`src/rtl/add_sub_pipe.sv`:
```
`default_nettype none
// ============================================================================
// Module   : add_sub_pipe
// Purpose  : Pipelined two's-complement adder/subtractor. The WIDTH-bit
//            operation is split into STAGES carry-chained chunks, one chunk
//            per cycle, with ZF/SF/OF/carry flags and valid/ready handshake.
// Revision : 1.0 - initial release
// ============================================================================
module add_sub_pipe #(
  parameter int WIDTH  = 64,
  parameter int STAGES = 4
) (
  input  logic             clk,
  input  logic             rst,
  input  logic             in_valid,
  output logic             in_ready,
  input  logic [WIDTH-1:0] a,
  input  logic [WIDTH-1:0] b,
  input  logic             sub,
  output logic             out_valid,
  input  logic             out_ready,
  output logic [WIDTH-1:0] sum,
  output logic             cout,
  output logic             zf,
  output logic             sf,
  output logic             of
);

  localparam int C_CHUNK = WIDTH / STAGES;

  generate
    if ((STAGES < 1) || ((WIDTH % STAGES) != 0)) begin : g_param_check
      $error("add_sub_pipe: WIDTH must be a multiple of STAGES");
    end
  endgenerate

  // Each stage always works on the low chunk of its operands. The x word is
  // rotated right by one chunk per stage, with the new sum chunk entering at
  // the top, so after STAGES rotations it holds the complete sum in place.
  // The b word is simply shifted right, since its consumed chunks are dead.
  logic [WIDTH-1:0] r_x [STAGES];
  logic [WIDTH-1:0] r_b [STAGES];
  logic             r_c [STAGES];
  logic             r_v [STAGES];
  logic             r_zf;
  logic             r_sf;
  logic             r_of;

  logic [WIDTH-1:0] w_xi  [STAGES];
  logic [WIDTH-1:0] w_bi  [STAGES];
  logic             w_ci  [STAGES];
  logic             w_vi  [STAGES];
  logic [WIDTH-1:0] w_xo  [STAGES];
  logic [WIDTH-1:0] w_bo  [STAGES];
  logic [C_CHUNK:0] w_add [STAGES];
  logic             w_advance;
  logic             w_unused_bits;

  // Global stall: the whole pipe moves only when the output slot is free.
  assign w_advance = ~r_v[STAGES-1] | out_ready;
  assign in_ready  = w_advance;

  // Per-stage chunk adder plus operand preparation for stage 0.
  always_comb begin
    w_xi  = '{default: '0};
    w_bi  = '{default: '0};
    w_ci  = '{default: 1'b0};
    w_vi  = '{default: 1'b0};
    w_xo  = '{default: '0};
    w_bo  = '{default: '0};
    w_add = '{default: '0};
    w_xi[0] = a;
    w_bi[0] = sub ? ~b : b;
    w_ci[0] = sub;
    w_vi[0] = in_valid;
    for (int k = 1; k < STAGES; k++) begin
      w_xi[k] = r_x[k-1];
      w_bi[k] = r_b[k-1];
      w_ci[k] = r_c[k-1];
      w_vi[k] = r_v[k-1];
    end
    for (int k = 0; k < STAGES; k++) begin
      w_add[k] = {1'b0, w_xi[k][C_CHUNK-1:0]} + {1'b0, w_bi[k][C_CHUNK-1:0]}
               + {{C_CHUNK{1'b0}}, w_ci[k]};
      w_xo[k]  = WIDTH'({w_add[k][C_CHUNK-1:0], w_xi[k]} >> C_CHUNK);
      w_bo[k]  = w_bi[k] >> C_CHUNK;
    end
  end

  // Stage registers; the last stage (the output) only loads real results so
  // outputs stay at their reset value until the first operation completes.
  always_ff @(posedge clk or posedge rst) begin
    if (rst) begin
      for (int k = 0; k < STAGES; k++) begin
        r_x[k] <= '0;
        r_b[k] <= '0;
        r_c[k] <= 1'b0;
        r_v[k] <= 1'b0;
      end
      r_zf <= 1'b0;
      r_sf <= 1'b0;
      r_of <= 1'b0;
    end else if (w_advance) begin
      for (int k = 0; k < STAGES; k++) begin
        r_v[k] <= w_vi[k];
        if ((k < STAGES-1) || w_vi[k]) begin
          r_x[k] <= w_xo[k];
          r_b[k] <= w_bo[k];
          r_c[k] <= w_add[k][C_CHUNK];
        end
      end
      if (w_vi[STAGES-1]) begin
        // The final stage's low chunk holds the operand MSBs.
        r_zf <= ~|w_xo[STAGES-1];
        r_sf <= w_xo[STAGES-1][WIDTH-1];
        r_of <= (w_xi[STAGES-1][C_CHUNK-1] == w_bi[STAGES-1][C_CHUNK-1]) &
                (w_add[STAGES-1][C_CHUNK-1] != w_xi[STAGES-1][C_CHUNK-1]);
      end
    end
  end

  // The b word leaving the final stage has no consumer.
  assign w_unused_bits = ^r_b[STAGES-1];

  assign out_valid = r_v[STAGES-1];
  assign sum       = r_x[STAGES-1];
  assign cout      = r_c[STAGES-1];
  assign zf        = r_zf;
  assign sf        = r_sf;
  assign of        = r_of;

endmodule
`default_nettype wire
```
`config.mk`:
```
export PLATFORM = asap7
export DESIGN_NAME = add_sub_pipe
export DESIGN_NICKNAME = d
export VERILOG_FILES = /design/src/rtl/add_sub_pipe.sv
export SDC_FILE = /design/constraint.sdc
export NUM_CORES = 1
export LEC_CHECK = 0
export BUFFER_PORTS_ARGS = -buffer_cell BUFx4_ASAP7_75t_R
export CAP_MARGIN = 5
export CORE_UTILIZATION = 40
export CORNER = BC
export DETAILED_ROUTE_END_ITERATION = 16
export PLACE_DENSITY_LB_ADDON = 0.05
export REMOVE_ABC_BUFFERS = 1
export SETUP_SLACK_MARGIN = 15.0
export SLEW_MARGIN = 20
export SYNTH_ARGS = -nofsm -noshare
export SYNTH_HDL_FRONTEND = slang
export SYNTH_SLANG_ARGS = --single-unit
```
`constraint.sdc`:
```
# times in ps, capacitances in fF
create_clock -name clk -period 1125 [get_ports clk]
set_input_delay 112.5 -clock clk [delete_from_list [all_inputs] [get_ports clk]]
set_output_delay 112.5 -clock clk [all_outputs]
set_load 1 [all_outputs]
```
==> flow_metrics.py, run 1 <==
metrics = {
    "layout": {
        "drive_gt1_share_pct": 35.6,
        "syn2layout_area_growth_pct": 14.2,
        "n_fill_cell": 3755,
        "final_util_pct": 46.1,
        "antenna_cells": 0,
        "instances_no_fill": 2636,
        "layout_common_cells": "362 x DFFASRHQNx1, 362 x TIEHIx1, 202 x BUFx4",
        "fin_nets": 2511,
    },
    "worst_setup_path": {
        "endpoint_kind": "flip-flop",
        "cp-start-kind": "input pin",
        "r2r_setup_slack_ps": 659,
        "worstSetupPathType": "input pin to flip-flop",
        "crit_arrival_ps": 531,
        "critPathRequiredTime_ps": 1188,
        "path_max_fanout": 83,
    },
    "grt": {
        "grt_pass1_wl_um": 8830,
        "first_global_vias": 16839,
        "grt_overflow": 0,
        "grt_util_all_layers_pct": 7.74,
        "grt_max_degree": 123,
    },
    "placement": {
        "dp_hpwl_um": 3880,
        "gp_congestion": 0.541,
        "port_buffers": 202,
        "placedCellCount": 2598,
    },
    "logic_synthesis": {
        "synth.avg_cell_area_um2": 0.152,
        "async_reset_ff_share_pct": 100,
        "synth_cells": 1944,
        "synth_area_um2": 296,
        "synth-warning-count": 1,
        "synthFlopType": "DFFASRHQNx1",
        "yosysUniqueCellTypes": 46,
        "ys_ff_latch": 362,
        "ys_seq_area_share_pct": 46.3,
    },
    "pwr": {
        "ir_worst_vdd_mv": 3.58,
        "power_mw": 2.72,
        "p_leak_nw": 178,
        "power_density_nw_per_um2": 8030,
    },
    "timing": {
        "max_slew.worst_pin.slew_ps": 267,
        "period_minus_slack_ps": 468,
        "hold_viol": 0,
        "setup_viol": 0,
        "fin_tns_setup_ps": 0,
        "rsz0062_at_grt": "no",
        "fmax_mhz": 2140,
        "slew_violations": 0,
        "period_share_pct": 41.6,
        "finClkSkew_ps": 8.87,
        "slew_headroom_pct": 16.6,
        "holdWs_ps": 34.2,
    },
    "cts": {
        "ctsResizeCount": 0,
        "cts-hold-fix-buffers": 0,
        "cts_sinks": 362,
        "cts_root_buf": "BUFx8",
        "post-cts-setup-buffers": 0,
        "clock_path_buffers": 3,
        "insertion_delay_ps": 70,
        "clk_pin_slew_ps": 15,
        "htree_num_levels": 1,
        "cts_tree": "done",
        "numCtsBuffers": 21,
    },
    "flow_run": {
        "max_cap_violations": 0,
    },
    "die": {
        "num_io_pins": 203,
        "num_rows": 100,
        "fp.dieH_um": 29.2,
        "initial_utilization_pct": 40.4,
        "core_area_um2": 733,
        "fp.dieArea_um2": 853,
        "die_x_um": 29.2,
    },
    "drt": {
        "firstDrtPassIters": 4,
        "vias_per_cell": 6.81,
        "wl_per_cell_um": 2.11,
        "ant_nets": 0,
        "vias": 17946,
        "drcViolationCount": 0,
        "wl_um": 5570,
        "drtIter0Drc": 423,
    },
    "worst_hold_path": {
        "min_path_type": "flip-flop to flip-flop",
    },
    "run_status": {
        "status": "complete, no violations",
    },
}
==> kinds of logic after synthesis <==
| group | share of synthesized area (%) |
|---|---|
| and+or+nand+nor | 16.3 |
| AOI/OAI and AO/OA | 19.0 |
| DFF | 46.3 |
| buffers and inverters | 6.22 |
| other | 0.0148 |
| xor gates and xnor gates | 9.57 |
| adders and majority gates | 2.52 |
==> per-stage QoR <==
| stage | setup slack (ps) | area [um^2] |
|---|---|---|
| floorplan | -1499 | 299 |
| global placement | 630 | 328 |
| detailed placement | 626 | 329 |
| CTS | 669 | 338 |
| global route | 651 | 338 |
| finish | 657 | 338 |
==> final timing paths <==
path | cells after the start | start | end
max in group asynchronous | 4 | rst | r_x[104]$_DFFE_PP0P_
max reg2reg | 7 | out_valid$_DFFE_PP0P_ | r_b[193]$_DFFE_PP0P_
max | 8 | out_ready | r_b[193]$_DFFE_PP0P_
min in group asynchronous | 2 | rst | r_x[111]$_DFFE_PP0P_
min reg2reg | 1 | r_x[166]$_DFFE_PP0P_ | r_x[86]$_DFFE_PP0P_
min | 1 | r_x[166]$_DFFE_PP0P_ | r_x[86]$_DFFE_PP0P_
==> worst max-delay path, cell delays in order <==
cell,delay [ps]
BUFx4,18
NOR2x2,7
BUFx3,53
INVx3,66
BUFx3,56
BUFx6f,44
AND2x2,44
AO21x1,16
==> synthesized netlist by cell type (34+ instances only) <==
cell type    count  area, um^2
BUFx2          169        12.3
AOI21x1        147        17.1
XOR2x2          86        13.8
DFFASRHQNx1    362         137
XNOR2x2         83        13.3
OA21x2         106        10.8
MAJx2           46        6.04
AND2x2         182        15.9
NAND2x1        110        9.62
NOR2x1         127        11.1
AO21x1         169        14.8
INVx1          121        5.29
OR2x2           34        2.97
==> power breakdown <==
group	switching, mW	total (mW)	internal [mW]
clock	0.179	0.390	0.211
sequential	0.209	1.00	0.795
combinational	0.559	1.32	0.764
total	0.947	2.72	1.77
==> cell type report <==
type	count	area, um^2	area share [%]
Timing Repair Buffer	218	23.1	6.82
Sequential cell	362	137	40.6
Clock buffer	29	8.16	2.41
Clock inverter	8	0.758	0.224
Multi-Input combinational cell	1284	141	41.5
Inverter	122	5.41	1.60
Tap cell	251	7.32	2.16
Tie cell	362	15.8	4.68
==> registers in the layout, indices dropped and copies added (netlist names) <==
signal	cells
r_x	192
r_v	3
of	1
cout	1
sf	1
out_valid	1
r_b	96
r_c	3
sum	63
zf	1
==> routing by layer <==
| layer | routed length (um) | up-vias | global-route usage, % |
|---|---|---|---|
| M5 | 171 | 0 | 1.51 |
| M1 | - | 6811 | - |
| M4 | 301 | 146 | 1.52 |
| M6 | 0 | 0 | 0 |
| M7 | 0 | - | 0 |
| M3 | 2670 | 617 | 15.3 |
| M2 | 2430 | 10372 | 19.7 |
Note: power is estimated with default switching activity, not from simulation.
==> run 2, diff against run 1 <==
--- a/config.mk
+++ b/config.mk
@@ -5,6 +5,7 @@
 export SDC_FILE = /design/constraint.sdc
 export NUM_CORES = 1
 export LEC_CHECK = 0
+export ABC_AREA = 1
 export BUFFER_PORTS_ARGS = -buffer_cell BUFx4_ASAP7_75t_R
 export CAP_MARGIN = 5
 export CORE_UTILIZATION = 40
==> constraint.sdc (replaced) <==
# times in ps, capacitances in fF
create_clock -name clk -period 435 [get_ports clk]
set_input_delay 43.5 -clock clk [delete_from_list [all_inputs] [get_ports clk]]
set_output_delay 43.5 -clock clk [all_outputs]
set_load 1 [all_outputs]
==> run 2 against run 1 <==
Compared with the run above:
- the flow now finishes with violations (hold timing)
- synthesized cell count grew 6.8%
- combinational power grew to 2.8 times the previous value
- sequential power grew to 2.5 times the previous value
- final area grew 1.4%
- power grew to 2.6 times the previous value
- highest routed layer unchanged
- largest power group unchanged
- setup slack lost 570 ps
- die area shrank 1.3%
- critical endpoint is now in_ready
- clock skew shrank 1.2 ps
- non-clock buffer count grew 103
==> flow_metrics.py, run 2 <==
metrics = {
    "timing": {
        "setup_viol": 0,
        "finClkSkew_ps": 7.71,
        "fmax_mhz": 2910,
        "fin_tns_setup_ps": 0,
        "period_minus_slack_ps": 344,
        "max_slew.worst_pin.slew_ps": 192,
        "holdWs_ps": -8.66,
        "hold_viol": 2,
        "rsz0062_at_grt": "no",
        "period_share_pct": 79.0,
        "slew_violations": 0,
        "slew_headroom_pct": 39.9,
    },
    "layout": {
        "largest_register_ffs": 192,
        "fin_nets": 2773,
        "largest-register": "r_x",
        "syn2layout_area_growth_pct": 17.5,
        "layout_common_cells": "362 x DFFASRHQNx1, 362 x TIEHIx1, 344 x AO21x1",
        "register_area_um2": 137,
        "instances_no_fill": 2894,
        "final_util_pct": 47.6,
        "antenna_cells": 0,
        "n_fill_cell": 3794,
        "fin_area_um2": 343,
        "drive_gt1_share_pct": 25.1,
        "multi_input_area_um2": 132,
    },
    "logic_synthesis": {
        "yosysUniqueCellTypes": 34,
        "yosysTopAreaCellShare_pct": 47.0,
        "synth-warning-count": 1,
        "ys_seq_area_share_pct": 47.0,
        "synth_area_um2": 292,
        "ys_ff_latch": 362,
        "synthFlopType": "DFFASRHQNx1",
        "yosys-top-cells-count": "362 x DFFASRHQNx1, 344 x AO21x1, 339 x NOR2x1",
        "synth.area.top_cells": "DFFASRHQNx1 47%, AO21x1 10%, NOR2x1 10%",
        "synth.avg_cell_area_um2": 0.141,
        "synth_cells": 2076,
        "yosys.area.top_type": "DFFASRHQNx1",
        "synth.most_common_cell": "DFFASRHQNx1",
        "async_reset_ff_share_pct": 100,
    },
    "worst_setup_path": {
        "cp_top_family": "buffers and inverters",
        "crit_arrival_ps": 300,
        "critPathMaxStageDelay_ps": 55,
        "endpoint_kind": "primary output",
        "path_max_fanout": 41,
        "critPathBufInv": 2,
        "cp-start-kind": "flip-flop",
        "worstSetupPathType": "flip-flop to primary output",
        "crit_chain": "NOR2x2 -> INVx3 -> BUFx4",
        "cp_slowest_cell": "INVx3",
        "critPathRequiredTime_ps": 392,
    },
    "cts": {
        "cts_sinks": 362,
        "post-cts-setup-buffers": 0,
        "clock_path_buffers": 3,
        "clk_pin_slew_ps": 14,
        "ctsResizeCount": 0,
        "htree_num_levels": 1,
        "cts_tree": "done",
        "insertion_delay_ps": 71,
        "cts_root_buf": "BUFx8",
        "numCtsBuffers": 21,
    },
    "grt": {
        "grt_util_all_layers_pct": 7.77,
        "grt_max_degree": 111,
        "first_global_vias": 16930,
        "grt_pass1_wl_um": 8660,
        "grt_overflow": 0,
    },
    "die": {
        "die_x_um": 29.0,
        "num_rows": 99,
        "initial_utilization_pct": 40.5,
        "core_area_um2": 720,
        "fp.dieArea_um2": 842,
        "num_io_pins": 203,
        "fp.dieH_um": 29.0,
    },
    "flow_run": {
        "max_cap_violations": 0,
    },
    "placement": {
        "gp_congestion": 0.566,
        "placed_area_um2": 327,
        "port_buffers": 202,
        "dp_hpwl_um": 3870,
        "placedCellCount": 2763,
    },
    "worst_hold_path": {
        "min_path_type": "input pin to asynchronous set/reset pin",
    },
    "run_status": {
        "failed_checks": "hold timing",
        "status": "complete, but fails checks",
    },
    "pwr": {
        "power_density_nw_per_um2": 20800,
        "ir_worst_vdd_mv": 7.41,
        "p_leak_nw": 167,
    },
    "drt": {
        "wl_um": 5400,
        "firstDrtPassIters": 4,
        "wl_per_cell_um": 1.86,
        "wl_m3_um": 2610,
        "wl_m2_um": 2340,
        "m4_length_um": 283,
        "drcViolationCount": 0,
        "ant_nets": 0,
        "drtIter0Drc": 278,
        "vias": 17851,
        "vias_per_cell": 6.17,
    },
}
-- run 2: changes by cell type in the layout (fill, tap and decap cells not counted), moves of 28 or more --
cell | before | now
NOR2x1 | 125 | 337
BUFx2 | 0 | 95
AND2x2 | 182 | 126
OR2x2 | 34 | 6
XNOR2x2 | 83 | 19
INVx1 | 119 | 271
OAI21x1 | 10 | 56
MAJx2 | 46 | 4
AOI21x1 | 147 | 87
OA21x2 | 106 | 19
AO21x1 | 169 | 344
-- run 2: final cells by class --
type	instances	area share [%]
flip-flops and latches	362	40.0
multi-input cells	1288	38.3
repair buffers	321	8.88
tie cells	362	4.62
inverters	277	3.57
clock buffers	30	2.33
well taps	248	2.11
clock inverters	6	0.153
-- run 2: logic make-up (layout without fill, tap and decap cells) --
logic type               after synthesis  count (layout)  synth area share [%]
AO/OA/AOI/OAI                        520             520                  17.3
AND/OR/NAND/NOR                      608             608                  18.8
flip-flops                           362             362                  47.0
other                                  1             362                0.0150
adder cells (fa/ha/maj)               11              11                 0.669
buffers and inverters                425             634                  7.96
XOR/XNOR                             149             149                  8.27
-- run 2: metrics by stage --
step | setup WS (ps) | total power [mW]
3_5_place_dp | 111 | 6.20
2_1_floorplan | -2488 | 5.91
6_report | 91.2 | 7.13
3_3_place_gp | 117 | 6.18
4_1_cts | 87.4 | 7.19
5_1_grt | 69.4 | 7.43
-- run 2: report_power, final --
group,switching (mW),internal [mW],total [mW]
combinational,1.84,1.82,3.66
sequential,0.450,2.05,2.50
clock,0.450,0.524,0.974
-- run 2: worst register-to-register path, delay by kind of cell, from the launching register on --
kind	cells	stage delay, ps
DFF	1	49
and+or+nand+nor	1	39
AOI/OAI and AO/OA	2	72
buffers and inverters	2	126
-- run 2: what timing repair did --
item | CTS | global route
setup endpoints to repair | 0 | 0
hold buffers | 91 | 3
hold endpoints to repair | 54 | 3
-- run 2: final timing paths --
path                                             from                   end  slack [ps]  cells after the start
worst min-delay path                              rst  r_b[231]$_DFFE_PP0P_          -9                      2
max in group asynchronous                         rst  r_x[190]$_DFFE_PP0P_         319                      3
worst max register to register  out_valid$_DFFE_PP0P_    r_c[1]$_DFFE_PP0P_         131                      5
worst min register to register   r_x[241]$_DFFE_PP0P_  r_x[161]$_DFFE_PP0P_          34                      1
worst max-delay path            out_valid$_DFFE_PP0P_              in_ready          91                      3
min in group clk                                b[25]  r_b[201]$_DFFE_PP0P_           4                      3
-- run 2: layer usage --
layer	global-route usage, %	share of wire [%]
M2	19.5	43
M4	1.50	5.2
M7	0	0
M3	15.7	48
M6	0	0
M5	1.41	2.9
==> run 3, diff against run 2 <==
==> constraint.sdc (replaced) <==
# times in ps, capacitances in fF
create_clock -name clk -period 310 [get_ports clk]
set_input_delay 31 -clock clk [delete_from_list [all_inputs] [get_ports clk]]
set_output_delay 31 -clock clk [all_outputs]
set_load 1 [all_outputs]
==> run 3 against run 2 <==
Compared with the run above:
- the run now ends clean
- sequential power rose by 40%
- global-route usage rose by 0.34 points
- first-iteration DRC count rose by 40%
- combinational power rose by 44%
- power rose by 42%
- cell count rose by 4.8%
- final area rose by 3.1%
- hold slack improved by 15 ps
- critical endpoint is now zf$_DFFE_PP0P_
- largest cell class unchanged
- largest power group unchanged
==> flow_metrics.py, run 3 (synthesis results as in run 2) <==
metrics = {
    "layout": {
        "largest-register": "r_x",
        "syn2layout_area_growth_pct": 21.1,
        "drive_gt1_share_pct": 28.9,
        "fin_area_um2": 354,
        "n_fill_cell": 3827,
        "largest_register_ffs": 192,
        "register_area_um2": 137,
        "layout_common_cells": "362 x DFFASRHQNx1, 362 x TIEHIx1, 344 x AO21x1",
        "multi_input_area_um2": 132,
        "antenna_cells": 0,
        "fin_nets": 2912,
        "instances_no_fill": 3034,
        "final_util_pct": 49.1,
    },
    "worst_setup_path": {
        "worstSetupPathType": "flip-flop to flip-flop",
        "cp-start-kind": "flip-flop",
        "crit_arrival_ps": 316,
        "crit_top_cell": "NAND2x1",
        "path_max_fanout": 3,
        "cp_slowest_cell": "DFFASRHQNx1",
        "cp_top_family": "simple AND/OR/NAND/NOR gates",
        "critPathBufInv": 3,
        "critPathRequiredTime_ps": 366,
        "endpoint_kind": "flip-flop",
        "critPathMaxStageDelay_ps": 45,
        "crit_chain": "INVx1 -> FAx1 -> INVx1 -> FAx1 -> INVx1 -> NAND2x1 -> NAND2x1 -> NAND2x1 -> NAND2x1 -> XOR2x2 -> NOR2x1 -> NAND3x1 -> OAI21x1",
    },
    "cts": {
        "clock_path_buffers": 3,
        "cts_root_buf": "BUFx8",
        "cts_sinks": 362,
        "clk_pin_slew_ps": 17,
        "cts_tree": "done",
        "insertion_delay_ps": 70,
        "numCtsBuffers": 21,
        "htree_num_levels": 1,
    },
    "drt": {
        "firstDrtPassIters": 4,
        "wl_per_cell_um": 1.83,
        "vias_per_cell": 6.12,
        "drcViolationCount": 0,
        "drtIter0Drc": 390,
        "ant_nets": 0,
        "vias": 18567,
        "wl_um": 5570,
    },
    "grt": {
        "grt_util_all_layers_pct": 8.10,
        "first_global_vias": 18134,
        "grt_pass1_wl_um": 9060,
        "grt_overflow": 0,
        "grt_max_degree": 94,
    },
    "placement": {
        "pre_cts_slack_ps": 50.8,
        "dp_hpwl_um": 4030,
        "gp_congestion": 0.555,
        "placed_area_um2": 329,
        "port_buffers": 202,
        "placedCellCount": 2775,
    },
    "timing": {
        "setup_viol": 0,
        "timing.final.ws_setup_ps": 50.4,
        "holdWs_ps": 5.88,
        "slew_violations": 0,
        "period_share_pct": 83.8,
        "period_minus_slack_ps": 260,
        "fmax_mhz": 3850,
        "slew_headroom_pct": 34.8,
        "fin_tns_setup_ps": 0,
        "hold_viol": 0,
        "rsz0062_at_grt": "no",
        "max_slew.worst_pin.slew_ps": 209,
        "finClkSkew_ps": 7.32,
    },
    "worst_hold_path": {
        "min_path_type": "input pin to flip-flop",
    },
    "flow_run": {
        "max_cap_violations": 0,
    },
    "die": {
        "fp.dieH_um": 29.0,
        "core_area_um2": 720,
        "num_rows": 99,
        "die_x_um": 29.0,
        "num_io_pins": 203,
        "initial_utilization_pct": 40.5,
        "fp.dieArea_um2": 842,
    },
    "pwr": {
        "ir_worst_vdd_mv": 11.5,
        "p_leak_nw": 173,
        "power_mw": 10.1,
        "power_density_nw_per_um2": 28600,
    },
    "run_status": {
        "status": "complete, no violations",
    },
}
## run 3: changes by cell type in the layout (fill, tap and decap cells not counted)
cell     previous run  this run
BUFx24              0         1
BUFx8               7         8
BUFx6f             10        13
INVx5               2         1
BUFx2              95       220
INVx3               4         8
BUFx16f            19        18
BUFx12              4         2
BUFx5               0         1
INVx4               2         1
BUFx3              14        24
## run 3: path summary, 6_finish.rpt
check,from,endpoint,slack [ps],depth (start not counted)
worst max-delay path,r_c[1]$_DFFE_PP0P_,zf$_DFFE_PP0P_,50,13
min in group asynchronous,rst,r_x[226]$_DFFE_PP0P_,13,5
worst min-delay path,a[32],r_x[208]$_DFFE_PP0P_,6,4
worst max register to register,r_c[1]$_DFFE_PP0P_,zf$_DFFE_PP0P_,50,13
worst min register to register,r_x[254]$_DFFE_PP0P_,r_x[174]$_DFFE_PP0P_,35,1
max in group asynchronous,rst,sum[15]$_DFFE_PP0P_,190,6
## run 3: routing by layer
layer | vias up | share of wire (%) | wire, um | track usage [%]
M1 | 7374 | - | - | -
M5 | 0 | 2.3 | 127 | 1.36
M7 | - | 0 | 0 | 0
M3 | 612 | 49 | 2730 | 16.7
M6 | 0 | 0 | 0 | 0
M4 | 129 | 5.8 | 321 | 1.56
M2 | 10452 | 43 | 2390 | 20.0
## run 3: repair_timing
item | CTS | global route
setup buffers | 0 | 3
pin swaps | 0 | 1
hold endpoints to repair | 122 | 2
setup endpoints to repair | 1 | 1
hold buffers | 217 | 2
gates resized for setup | 1 | 1
## run 3: worst reg2reg max path: stages (launching register included)
cell         delay (ps)
DFFASRHQNx1          45
INVx1                12
FAx1                 23
INVx1                18
FAx1                 32
INVx1                17
NAND2x1              22
NAND2x1              10
NAND2x1              10
NAND2x1               8
XOR2x2               21
NOR2x1               10
NAND3x1               9
OAI21x1               9
## run 3: power by group
part	internal, mW	switching (mW)	total (mW)
Sequential	2.88	0.633	3.51
Clock	0.708	0.633	1.34
Combinational	2.63	2.63	5.26
## run 3: layout make-up
| type | count | area share (%) |
|---|---|---|
| sequential | 362 | 38.8 |
| multi-input combinational | 1288 | 37.2 |
| timing repair buffer | 460 | 11.6 |
| tie | 362 | 4.48 |
| inverter | 277 | 3.46 |
| clock buffer | 29 | 2.18 |
| tap | 248 | 2.05 |
| clock inverter | 8 | 0.177 |
